===== src/rtl/rr_slot_arbiter_pkg.sv =====
// rr_arb_pkg: arbiter state enum, hold counter width, one-hot index and ring-rotate helpers
package rr_arb_pkg;
  typedef enum logic {IDLE, GRANT} state_t;
  localparam int HOLD_W = 8;
  function automatic logic [4:0] onehot_to_idx(input logic [31:0] v);
    logic [4:0] r;
    r = '0;
    for (int i = 0; i < 32; i++) r = v[i] ? r | 5'(i) : r;
    return r;
  endfunction
  function automatic logic [31:0] rotl1(input logic [31:0] v, input int n);
    logic [31:0] r;
    r = '0;
    for (int i = 0; i < 32; i++) if (i < n && v[i]) r[(i + 1) % n] = 1'b1;
    return r;
  endfunction
endpackage


===== src/rtl/rr_slot_arbiter_pick.sv =====
// rr_pick: combinational round-robin select; req/ptr in, one-hot pick and any out, first req at or above ptr wins with wrap
module rr_pick #(
  parameter int N = 8
) (
  input  logic [N-1:0] req,
  input  logic [N-1:0] ptr,
  output logic [N-1:0] pick,
  output logic         any
);
  logic [N-1:0] masked;
  always_comb begin
    masked = req & ~(ptr - N'(1));
    pick = |masked ? masked & (~masked + N'(1)) : req & (~req + N'(1));
    any = |req;
  end
endmodule


===== src/rtl/rr_slot_arbiter.sv =====
// rr_slot_arbiter: round-robin slot arbiter with max-hold preemption; clk/rst, req in, registered gnt/gnt_valid/gnt_id/preempt out
module rr_slot_arbiter
  import rr_arb_pkg::*;
#(
  parameter int N = 8,
  parameter int MAX_HOLD = 16,
  localparam int IDW = $clog2(N)
) (
  input  logic           clk,
  input  logic           rst,
  input  logic [N-1:0]   req,
  output logic [N-1:0]   gnt,
  output logic           gnt_valid,
  output logic [IDW-1:0] gnt_id,
  output logic           preempt
);
  state_t state;
  logic [N-1:0] ptr, pick;
  logic any, owner_req, rel;
  logic [HOLD_W-1:0] hold_cnt;
  rr_pick #(.N(N)) u_pick (.req(req), .ptr(ptr), .pick(pick), .any(any));
  always_comb begin
    owner_req = |(req & gnt);
    rel = !owner_req || hold_cnt == HOLD_W'(MAX_HOLD);
  end
  always_ff @(posedge clk) begin
    if (rst) begin
      state <= IDLE;
      gnt <= '0;
      gnt_valid <= 1'b0;
      gnt_id <= '0;
      preempt <= 1'b0;
      ptr <= N'(1);
      hold_cnt <= '0;
    end else if (state == IDLE) begin
      preempt <= 1'b0;
      if (any) begin
        state <= GRANT;
        gnt <= pick;
        gnt_valid <= 1'b1;
        gnt_id <= IDW'(onehot_to_idx(32'(pick)));
        hold_cnt <= HOLD_W'(1);
      end
    end else if (rel) begin
      state <= IDLE;
      gnt <= '0;
      gnt_valid <= 1'b0;
      gnt_id <= '0;
      preempt <= owner_req;
      ptr <= N'(rotl1(32'(gnt), N));
      hold_cnt <= '0;
    end else begin
      preempt <= 1'b0;
      hold_cnt <= &hold_cnt ? hold_cnt : hold_cnt + HOLD_W'(1);
    end
  end
endmodule


===== config.mk =====
export PLATFORM = ihp-sg13g2
export DESIGN_NAME = rr_slot_arbiter
export DESIGN_NICKNAME = d
export VERILOG_FILES = /design/src/rtl/rr_slot_arbiter_pkg.sv /design/src/rtl/rr_slot_arbiter_pick.sv /design/src/rtl/rr_slot_arbiter.sv
export SDC_FILE = /design/constraint.sdc
export NUM_CORES = 1
export LEC_CHECK = 0
export ABC_AREA = 1
export BUFFER_PORTS_ARGS = -buffer_cell sg13g2_buf_2
export CAP_MARGIN = 20
export CORE_MARGIN = 35
export CORE_UTILIZATION = 52
export CTS_CLUSTER_DIAMETER = 60
export DETAILED_ROUTE_END_ITERATION = 10
export GPL_TIMING_DRIVEN = 0
export PLACE_DENSITY = 0.77
export SLEW_MARGIN = 20
export SYNTH_ARGS = -nofsm -noshare
export SYNTH_HDL_FRONTEND = slang
export SYNTH_SLANG_ARGS = --single-unit
export TNS_END_PERCENT = 30

===== constraint.sdc =====
create_clock -name clk -period 1.27 [get_ports clk]
set_clock_uncertainty 0.15 [all_clocks]
set_input_delay 0.254 -clock clk [delete_from_list [all_inputs] [get_ports clk]]
set_output_delay 0.254 -clock clk [all_outputs]
set_load 0.02 [all_outputs]

==> results.yml, run 1 <==
run_status:
  outcome: "finished, violations left"
  violations: "negative setup slack"
hold_path:
  hold_start: "req[0]"
  whs_path_depth: 3
  hold_class: "input port to register"
  holdPathEnd: "gnt[0]"
setup_path:
  required_ns: 1.23
  crit_type: "register to register"
  crit_path_start_kind: "register"
  reg2reg_from: "ptr[0]"
  critical_path_arrival_ns: 1.57
  cp-end-kind: "register"
  cp_max_fo: 7
  rr_endpoint: "gnt_id[2]"
  r2r_cells: 13
  regToRegSetupSlack_ns: -0.34
sta:
  drv_slew: 0
  min_period_over_period_pct: 127
  fin_hold_ws_ns: 0.101
  setup_slack_ns: -0.343
  drv_fanout: 0
  worst_pin_slew_ns: 0.190
  slew_headroom_pct: 92.4
  setup_violations: 29
  rsz0062_at_grt: "true"
  finalHoldViolCount: 0
  period_needed_ns: 1.61
  clock.fmax_ghz: 0.620
floorplan:
  rows: 20
  core-area_um2: 5950
  ios: 23
  die_h_um: 149
  n_tap_cell: 0
  die_area_um2: 22200
  die_width_um: 149
  start_util_pct: 54.6
global_routing:
  grt_pass1_vias: 1742
  grt.total_usage_pct: 4.29
  antenna_found_initial: 0
  overflow: 0
  grt_first_pass_wirelength_mm: 10.6
  grt_max_degree: 9
placed_design:
  port_buffers: 21
  placed_area_um2: 3720
  gp_congestion: 0.480
  post-place-ws_ns: -0.467
  place_hpwl_mm: 5.07
  dpl.cell_count: 299
layout:
  ff_latch_area_um2: 1480
  nFillCells: 288
  multi_input_area_um2: 1630
  layout_commonest_cell: "nand2_1"
  drive_above_1_share_pct: 29.2
  final_util_pct: 72.0
  stdcell_count: 336
  diodes: 0
  fin_area_um2: 4290
  syn_to_final_growth_pct: 31.9
  layout_common_cells: "nand2_1, buf_1, tiehi, inv_1, dfrbpq_1"
  layout.nets: 341
cts:
  cts.sinks: 30
  numCtsBuffers: 9
  insertion_delay_ns: 0.22
  tritoncts: "built"
  clockBufferDepth: 2
  cts-root-buf: "buf_4"
  h-tree-depth: 3
  path_clk_slew_ns: 0.04
detailed_routing:
  detail_route.iter0.violations: 94
  routed_via_density: 5.40
  dr.pass1.iters: 4
  antenna_left: 0
  vias: 1815
  detail_route.wl_per_cell_um: 20.6
  drc: 0
  wirelength_mm: 6.92
pwr:
  p_seq_share_pct: 58.4
  peakVddDrop_mv: 4.76
  switching_power_mw: 0.517
  power.share.clock_pct: 23.7
  power.share.switching_pct: 21.8
  share_comb_of_total_power_pct: 17.9
  p_per_area_nw_per_um2: 552
  power.leakage_nw: 128
  intPower_mw: 1.85
yosys:
  seq_area_frac_synth_pct: 45.2
  ys_warn_count: 1
  syn_area_per_cell_um2: 13.4
  post_synth_num_cell_types: 28
  ys_ff_latch: 30
  netlist_area_um2: 3250
  syn-instance-count: 243
  synth_ff_type: "dfrbpq_1"
flow_run:
  maxCapViolCount: 0
state kept, by name (all words and copies together) (netlist names):
| register | cells |
|---|---|
| gnt | 8 |
| gnt_id | 3 |
| gnt_valid | 1 |
| hold_cnt | 8 |
| preempt | 1 |
| ptr | 8 |
| state | 1 |
kinds of logic after synthesis:
kind of cell           share of synthesized area [%]
flip-flops                                      45.2
AND/OR/NAND/NOR                                 32.8
other                                          0.223
AO/OA/AOI/OAI                                   14.1
XOR/XNOR                                       0.447
buffers and inverters                           7.20
critical path, cell delays in order, from the launching register on:
cell      delay, ns
dfrbpq_2       0.19
nor2_2         0.11
nand4_1        0.19
nor2_2         0.14
nor2_1         0.07
nand2b_2       0.05
nand2_2        0.06
nor2_2         0.15
nand3_1        0.10
nand2_1        0.06
nand2_1        0.09
nand2_2        0.06
nor2_2         0.04
nor2b_2        0.04
final cells by class:
type	instances	area share (%)
Multi-Input combinational cell	172	38.0
Timing Repair Buffer	48	11.5
Clock inverter	2	0.254
Inverter	36	5.04
Tie cell	30	5.08
Clock buffer	14	3.89
Buffer	4	1.74
Sequential cell	30	34.6
metal layers:
layer,GRT usage [%],routed length [um]
Metal2,10.9,3530
Metal3,6.66,2980
Metal4,0.101,401
Metal5,0,13
power by group through the flow:
stage                     clock network, mW  registers, mW  logic, mW
final                                 0.561           1.38      0.424
after global routing                  0.602           1.39      0.463
after CTS                             0.566           1.38      0.405
after detailed placement                  0           1.40      0.305
after global placement                    0           1.39      0.294
after floorplan                           0           1.40      0.202
per-stage QoR:
step                      total power [mW]  setup TNS, ns
final                                 2.37          -5.02
after global routing                  2.45          -7.85
after CTS                             2.35          -3.98
after detailed placement              1.70         -10.71
after global placement                1.69          -9.68
after floorplan                       1.61          -1.03
cell usage after synthesis, types with 2 or more instances:
master	instances	area, um2
inv_1	35	191
nor4_1	2	21.8
nor2_1	26	189
nor2_2	12	131
nand2_2	10	109
nand2b_1	4	36.3
dfrbpq_1	30	1470
nand3b_1	2	25.4
a21oi_1	27	245
a221oi_1	2	29.0
nand2_1	42	305
o21ai_1	16	145
buf_1	3	21.8
nor2b_1	2	18.1
nand4_1	2	21.8
nand3_1	15	136
nor3_1	2	18.1
repair_timing:
action / in CTS / in global routing
setup buffers: 16 / 5
pin swaps: 9 / 12
hold endpoints to repair: 0 / 0
endpoints found under the setup margin: 29 / 30
gates cloned: 0 / 0
hold buffers: 0 / 0
gates resized for setup: 42 / 2
worst max path at each step:
stage	end	from
6_report	gnt_id[2]	ptr[0]
5_1_grt	gnt_id[1]	ptr[0]
4_1_cts	gnt_id[1]	ptr[1]
3_5_place_dp	hold_cnt[0]	req[1]
3_3_place_gp	hold_cnt[0]	req[1]
2_1_floorplan	gnt_id[2]	ptr[1]
No activity file was read; power rests on OpenSTA's default activity.
==> inputs of run 2 (changes only) <==
--- a/config.mk
+++ b/config.mk
@@ -13,7 +13,7 @@
 export CTS_CLUSTER_DIAMETER = 60
 export DETAILED_ROUTE_END_ITERATION = 10
 export GPL_TIMING_DRIVEN = 0
-export PLACE_DENSITY = 0.77
+export PLACE_DENSITY_LB_ADDON = 0.15
 export SLEW_MARGIN = 20
 export SYNTH_ARGS = -nofsm -noshare
 export SYNTH_HDL_FRONTEND = slang
==> results.yml, run 2 (synthesis results as in run 1) <==
layout:
  diodes: 0
  layout.nets: 333
  syn_to_final_growth_pct: 28.1
  layout_common_cells: "inv_1, tiehi, nand2_1, dfrbpq_1, nand2_2"
  drive_above_1_share_pct: 31.3
  final_util_pct: 69.9
  stdcell_count: 323
  top_regs: "gnt (8), hold_cnt (8), ptr (8)"
sta:
  min_period_over_period_pct: 130
  rsz0062_at_grt: "true"
  slew_headroom_pct: 91.7
  setup_slack_ns: -0.378
  period_needed_ns: 1.65
  clock.fmax_ghz: 0.607
  drv_slew: 0
  worst_pin_slew_ns: 0.208
  drv_fanout: 0
  finalHoldViolCount: 0
  setup_violations: 26
pwr:
  peakVddDrop_mv: 3.24
  switching_power_mw: 0.485
  share_comb_of_total_power_pct: 17.8
  power.share.switching_pct: 21.3
  p_per_area_nw_per_um2: 546
  power.share.clock_pct: 21.3
  p_seq_share_pct: 60.9
  power.leakage_nw: 130
  intPower_mw: 1.79
  p_total_mw: 2.27
detailed_routing:
  vias: 1722
  dr.pass1.iters: 4
  wirelength_mm: 6.76
  detail_route.iter0.violations: 91
  detail_route.wl_per_cell_um: 20.9
  drc: 0
  routed_via_density: 5.33
  antenna_left: 0
placed_design:
  gp_congestion: 0.473
  post-place-ws_ns: -0.463
  dpl.cell_count: 299
  place_hpwl_mm: 5.17
  port_buffers: 21
setup_path:
  cp_max_fo: 7
  path_depth: 15
  slowest_delay_ns: 0.19
  crit_type: "register to register"
  path_cells: "nor2_2 > inv_2 > nand2_1 > nand2_2 > nor2_2 > nand2_2 > nor2_2 > nand2_2 > nor2_2 > nand3_1 > nand2_2 > nand2_2 > nand2_1 > nor2_1 > nor2b_1"
  cp-end-kind: "register"
  path_delay_family: "simple AND/OR/NAND/NOR gates"
  reg2reg_from: "ptr[0]"
  rr_endpoint: "gnt_id[1]"
  r2r_cells: 15
  regToRegSetupSlack_ns: -0.38
  cp_common_cell: "nand2_2"
  crit_path_start: "ptr[0]"
  crit_buf_inv: 1
  critical_path_arrival_ns: 1.60
  required_ns: 1.22
  slowest_stage: "dfrbpq_2"
  crit_path_start_kind: "register"
global_routing:
  grt_max_degree: 9
  grt_pass1_vias: 1734
  grt_first_pass_wirelength_mm: 10.5
  grt.total_usage_pct: 4.21
  overflow: 0
  antenna_found_initial: 0
floorplan:
  die_area_um2: 22200
  ios: 23
  start_util_pct: 54.6
  die_width_um: 149
  die_h_um: 149
  rows: 20
  core-area_um2: 5950
  n_tap_cell: 0
run_status:
  outcome: "finished, violations left"
  violations: "negative setup slack"
hold_path:
  hold_class: "input port to register"
  hold_start: "req[0]"
  whs_path_depth: 3
  holdPathEnd: "gnt[0]"
cts:
  cts-root-buf: "buf_4"
  tritoncts: "built"
  clockBufferDepth: 2
  holdBufCountCts: 0
  insertion_delay_ns: 0.22
  cts.sinks: 30
  numCtsBuffers: 9
  path_clk_slew_ns: 0.04
  h-tree-depth: 3
flow_run:
  maxCapViolCount: 0
## run 2: worst max path at each step
stage | endpoint | slack, ns
floorplan | gnt_id[2] | -0.09
global placement | hold_cnt[3] | -0.39
detailed placement | hold_cnt[0] | -0.46
CTS | gnt_id[1] | -0.30
global route | gnt_id[0] | -0.48
finish | gnt_id[1] | -0.38
## run 2: worst reg2reg max path, stage delays in order (launching register included)
cell and delay [ns]:
dfrbpq_2 0.19, nor2_2 0.12, inv_2 0.06, nand2_1 0.08, nand2_2 0.07, nor2_2 0.10, nand2_2 0.06, nor2_2 0.09
nand2_2 0.06, nor2_2 0.15, nand3_1 0.13, nand2_2 0.07, nand2_2 0.07, nand2_1 0.04, nor2_1 0.03, nor2b_1 0.05
## run 2: what timing repair did
| action | 4_1_cts | 5_1_grt |
|---|---|---|
| pin swaps | 7 | 14 |
| cloned | 0 | 0 |
| endpoints found under the setup margin | 29 | 29 |
| setup buffers | 8 | 5 |
| resized for setup | 25 | 17 |
## run 2: power groups by stage
| stage | logic [mW] | registers [mW] | clock network, mW |
|---|---|---|---|
| final | 0.405 | 1.38 | 0.484 |
| after global routing | 0.444 | 1.39 | 0.540 |
| after CTS | 0.349 | 1.38 | 0.501 |
| after detailed placement | 0.308 | 1.40 | 0 |
| after global placement | 0.294 | 1.40 | 0 |
| after floorplan | 0.202 | 1.40 | 0 |
## run 2: area by class of cell
type | instances | area (um2)
fill | 316 | 1790
multi-input combinational | 172 | 1650
sequential | 30 | 1480
timing repair buffer | 40 | 385
tie | 30 | 218
inverter | 36 | 210
clock buffer | 9 | 131
buffer | 4 | 74.4
clock inverter | 2 | 10.9
## run 2: through the flow
step                      area (um2)  hold slack, ns  TNS (ns)
after CTS                       4010           0.120     -4.44
after global placement          3670           0.128     -9.84
after global routing            4160           0.129     -8.12
final                           4160           0.128     -5.28
after detailed placement        3720           0.131    -11.14
after floorplan                 3480           0.112     -1.03
## run 2: routing by layer
| metal | wire length, um | GRT usage, % |
|---|---|---|
| Metal3 | 3020 | 7.10 |
| Metal5 | 0 | 0 |
| Metal2 | 3610 | 10.1 |
| Metal4 | 141 | 0 |
==> inputs of run 3 (changes only) <==
==> constraint.sdc (replaced) <==
create_clock -name clk -period 1.27 [get_ports clk]
set_clock_uncertainty 0.15 [all_clocks]
set_input_delay 0.1905 -clock clk [delete_from_list [all_inputs] [get_ports clk]]
set_output_delay 0.1905 -clock clk [all_outputs]
set_load 0.02 [all_outputs]
==> results.yml, run 3 (synthesis results as in run 1) <==
sta:
  worst_pin_slew_ns: 0.204
  period_needed_ns: 1.62
  rsz0062_at_grt: "true"
  timing.setup.tns_ns: -5.14
  clock.fmax_ghz: 0.619
  drv_fanout: 0
  slew_headroom_pct: 91.9
  fin_hold_ws_ns: 0.0727
  setup_slack_ns: -0.345
  min_period_over_period_pct: 127
  drv_slew: 0
  setup_violations: 30
  finalHoldViolCount: 0
detailed_routing:
  dr.pass1.iters: 4
  antenna_left: 0
  detail_route.iter0.violations: 68
  wirelength_mm: 7.32
  routed_via_density: 5.34
  vias: 1837
  drc: 0
  detail_route.wl_per_cell_um: 21.3
layout:
  syn_to_final_growth_pct: 34.2
  layout_commonest_cell: "buf_1"
  final_util_pct: 73.3
  drive_above_1_share_pct: 30.5
  fin_area_um2: 4360
  layout_common_cells: "buf_1, inv_1, nand2_1, tiehi, buf_2"
  top_regs: "gnt (8), hold_cnt (8), ptr (8)"
  layout.nets: 350
  diodes: 0
global_routing:
  grt_max_degree: 9
  antenna_found_initial: 0
  grt.total_usage_pct: 4.67
  grt_pass1_vias: 1911
  overflow: 0
  grt_first_pass_wirelength_mm: 11.9
pwr:
  p_total_mw: 2.37
  share_comb_of_total_power_pct: 18.9
  p_per_area_nw_per_um2: 544
  switching_power_mw: 0.516
  peakVddDrop_mv: 5.43
  intPower_mw: 1.86
  p_seq_share_pct: 58.3
  power.share.switching_pct: 21.7
  power.leakage_nw: 121
  power.share.clock_pct: 22.8
floorplan:
  start_util_pct: 54.6
  die_width_um: 149
  die_h_um: 149
  die_area_um2: 22200
  n_tap_cell: 0
  ios: 23
  rows: 20
  core-area_um2: 5950
setup_path:
  slowest_delay_ns: 0.19
  slowest_stage: "dfrbpq_2"
  crit_type: "register to register"
  regToRegSetupSlack_ns: -0.35
  crit_path_start_kind: "register"
  critical_path_arrival_ns: 1.55
  required_ns: 1.21
  cp_max_fo: 7
  path_cells: "nor2_2 > nand4_1 > nor2_2 > nand2_2 > nand2_2 > nor2_2 > nor2_2 > nand3_1 > nand2_2 > nand2_2 > buf_2 > a21oi_2"
  cp-end-kind: "register"
cts:
  tritoncts: "built"
  cts.sinks: 30
  holdBufCountCts: 0
  insertion_delay_ns: 0.22
  clockBufferDepth: 2
  h-tree-depth: 3
  cts-root-buf: "buf_4"
  numCtsBuffers: 9
  path_clk_slew_ns: 0.04
flow_run:
  maxCapViolCount: 0
placed_design:
  gp_congestion: 0.480
  place_hpwl_mm: 5.09
  placed_area_um2: 3710
  port_buffers: 21
run_status:
  violations: "negative setup slack"
  outcome: "finished, violations left"
hold_path:
  hold_class: "input port to register"
-- run 3: worst paths after layout --
path / end / depth (start not counted) / startpoint
min reg2reg: hold_cnt[5] / 2 / hold_cnt[5]
max: gnt[3] / 12 / ptr[1]
min: gnt[0] / 3 / req[0]
max reg2reg: gnt[3] / 12 / ptr[1]
-- run 3: what timing repair did --
action	4_1_cts	5_1_grt
setup buffers	27	7
resized for setup	41	11
setup endpoints to repair	29	30
pin swaps	20	10
-- run 3: critical path: cells and delay by family (launching register included) --
family	cells	cell delay, ns
AOI/OAI and AO/OA	1	0.06
buffers and inverters	1	0.09
DFF	1	0.19
and+or+nand+nor	10	1.00
-- run 3: per-layer routing --
metal   track usage, %  routed length (um)
Metal3            7.15                3090
Metal4           0.101                 410
Metal2            11.9                3800
Metal5               0                  25
-- run 3: cell type report --
type / instances / area, um2
plain buffers: 4 / 74.4
multi-input cells: 172 / 1650
flip-flops and latches: 30 / 1480
repair buffers: 57 / 552
inverters: 36 / 207
clock inverters: 2 / 10.9
fillers: 308 / 1590
clock buffers: 13 / 160
tie cells: 30 / 218
-- run 3: per-stage QoR --
stage	setup slack [ns]	instances
2_1_floorplan	-0.0834	272
3_3_place_gp	-0.363	293
3_5_place_dp	-0.419	299
4_1_cts	-0.339	341
5_1_grt	-0.476	344
6_report	-0.345	344
-- run 3: power by group through the flow --
stage / Sequential [mW] / Combinational (mW) / Clock, mW
6_report: 1.38 / 0.448 / 0.540
2_1_floorplan: 1.40 / 0.202 / 0
4_1_cts: 1.38 / 0.428 / 0.548
3_5_place_dp: 1.40 / 0.307 / 0
5_1_grt: 1.39 / 0.491 / 0.588
3_3_place_gp: 1.40 / 0.294 / 0
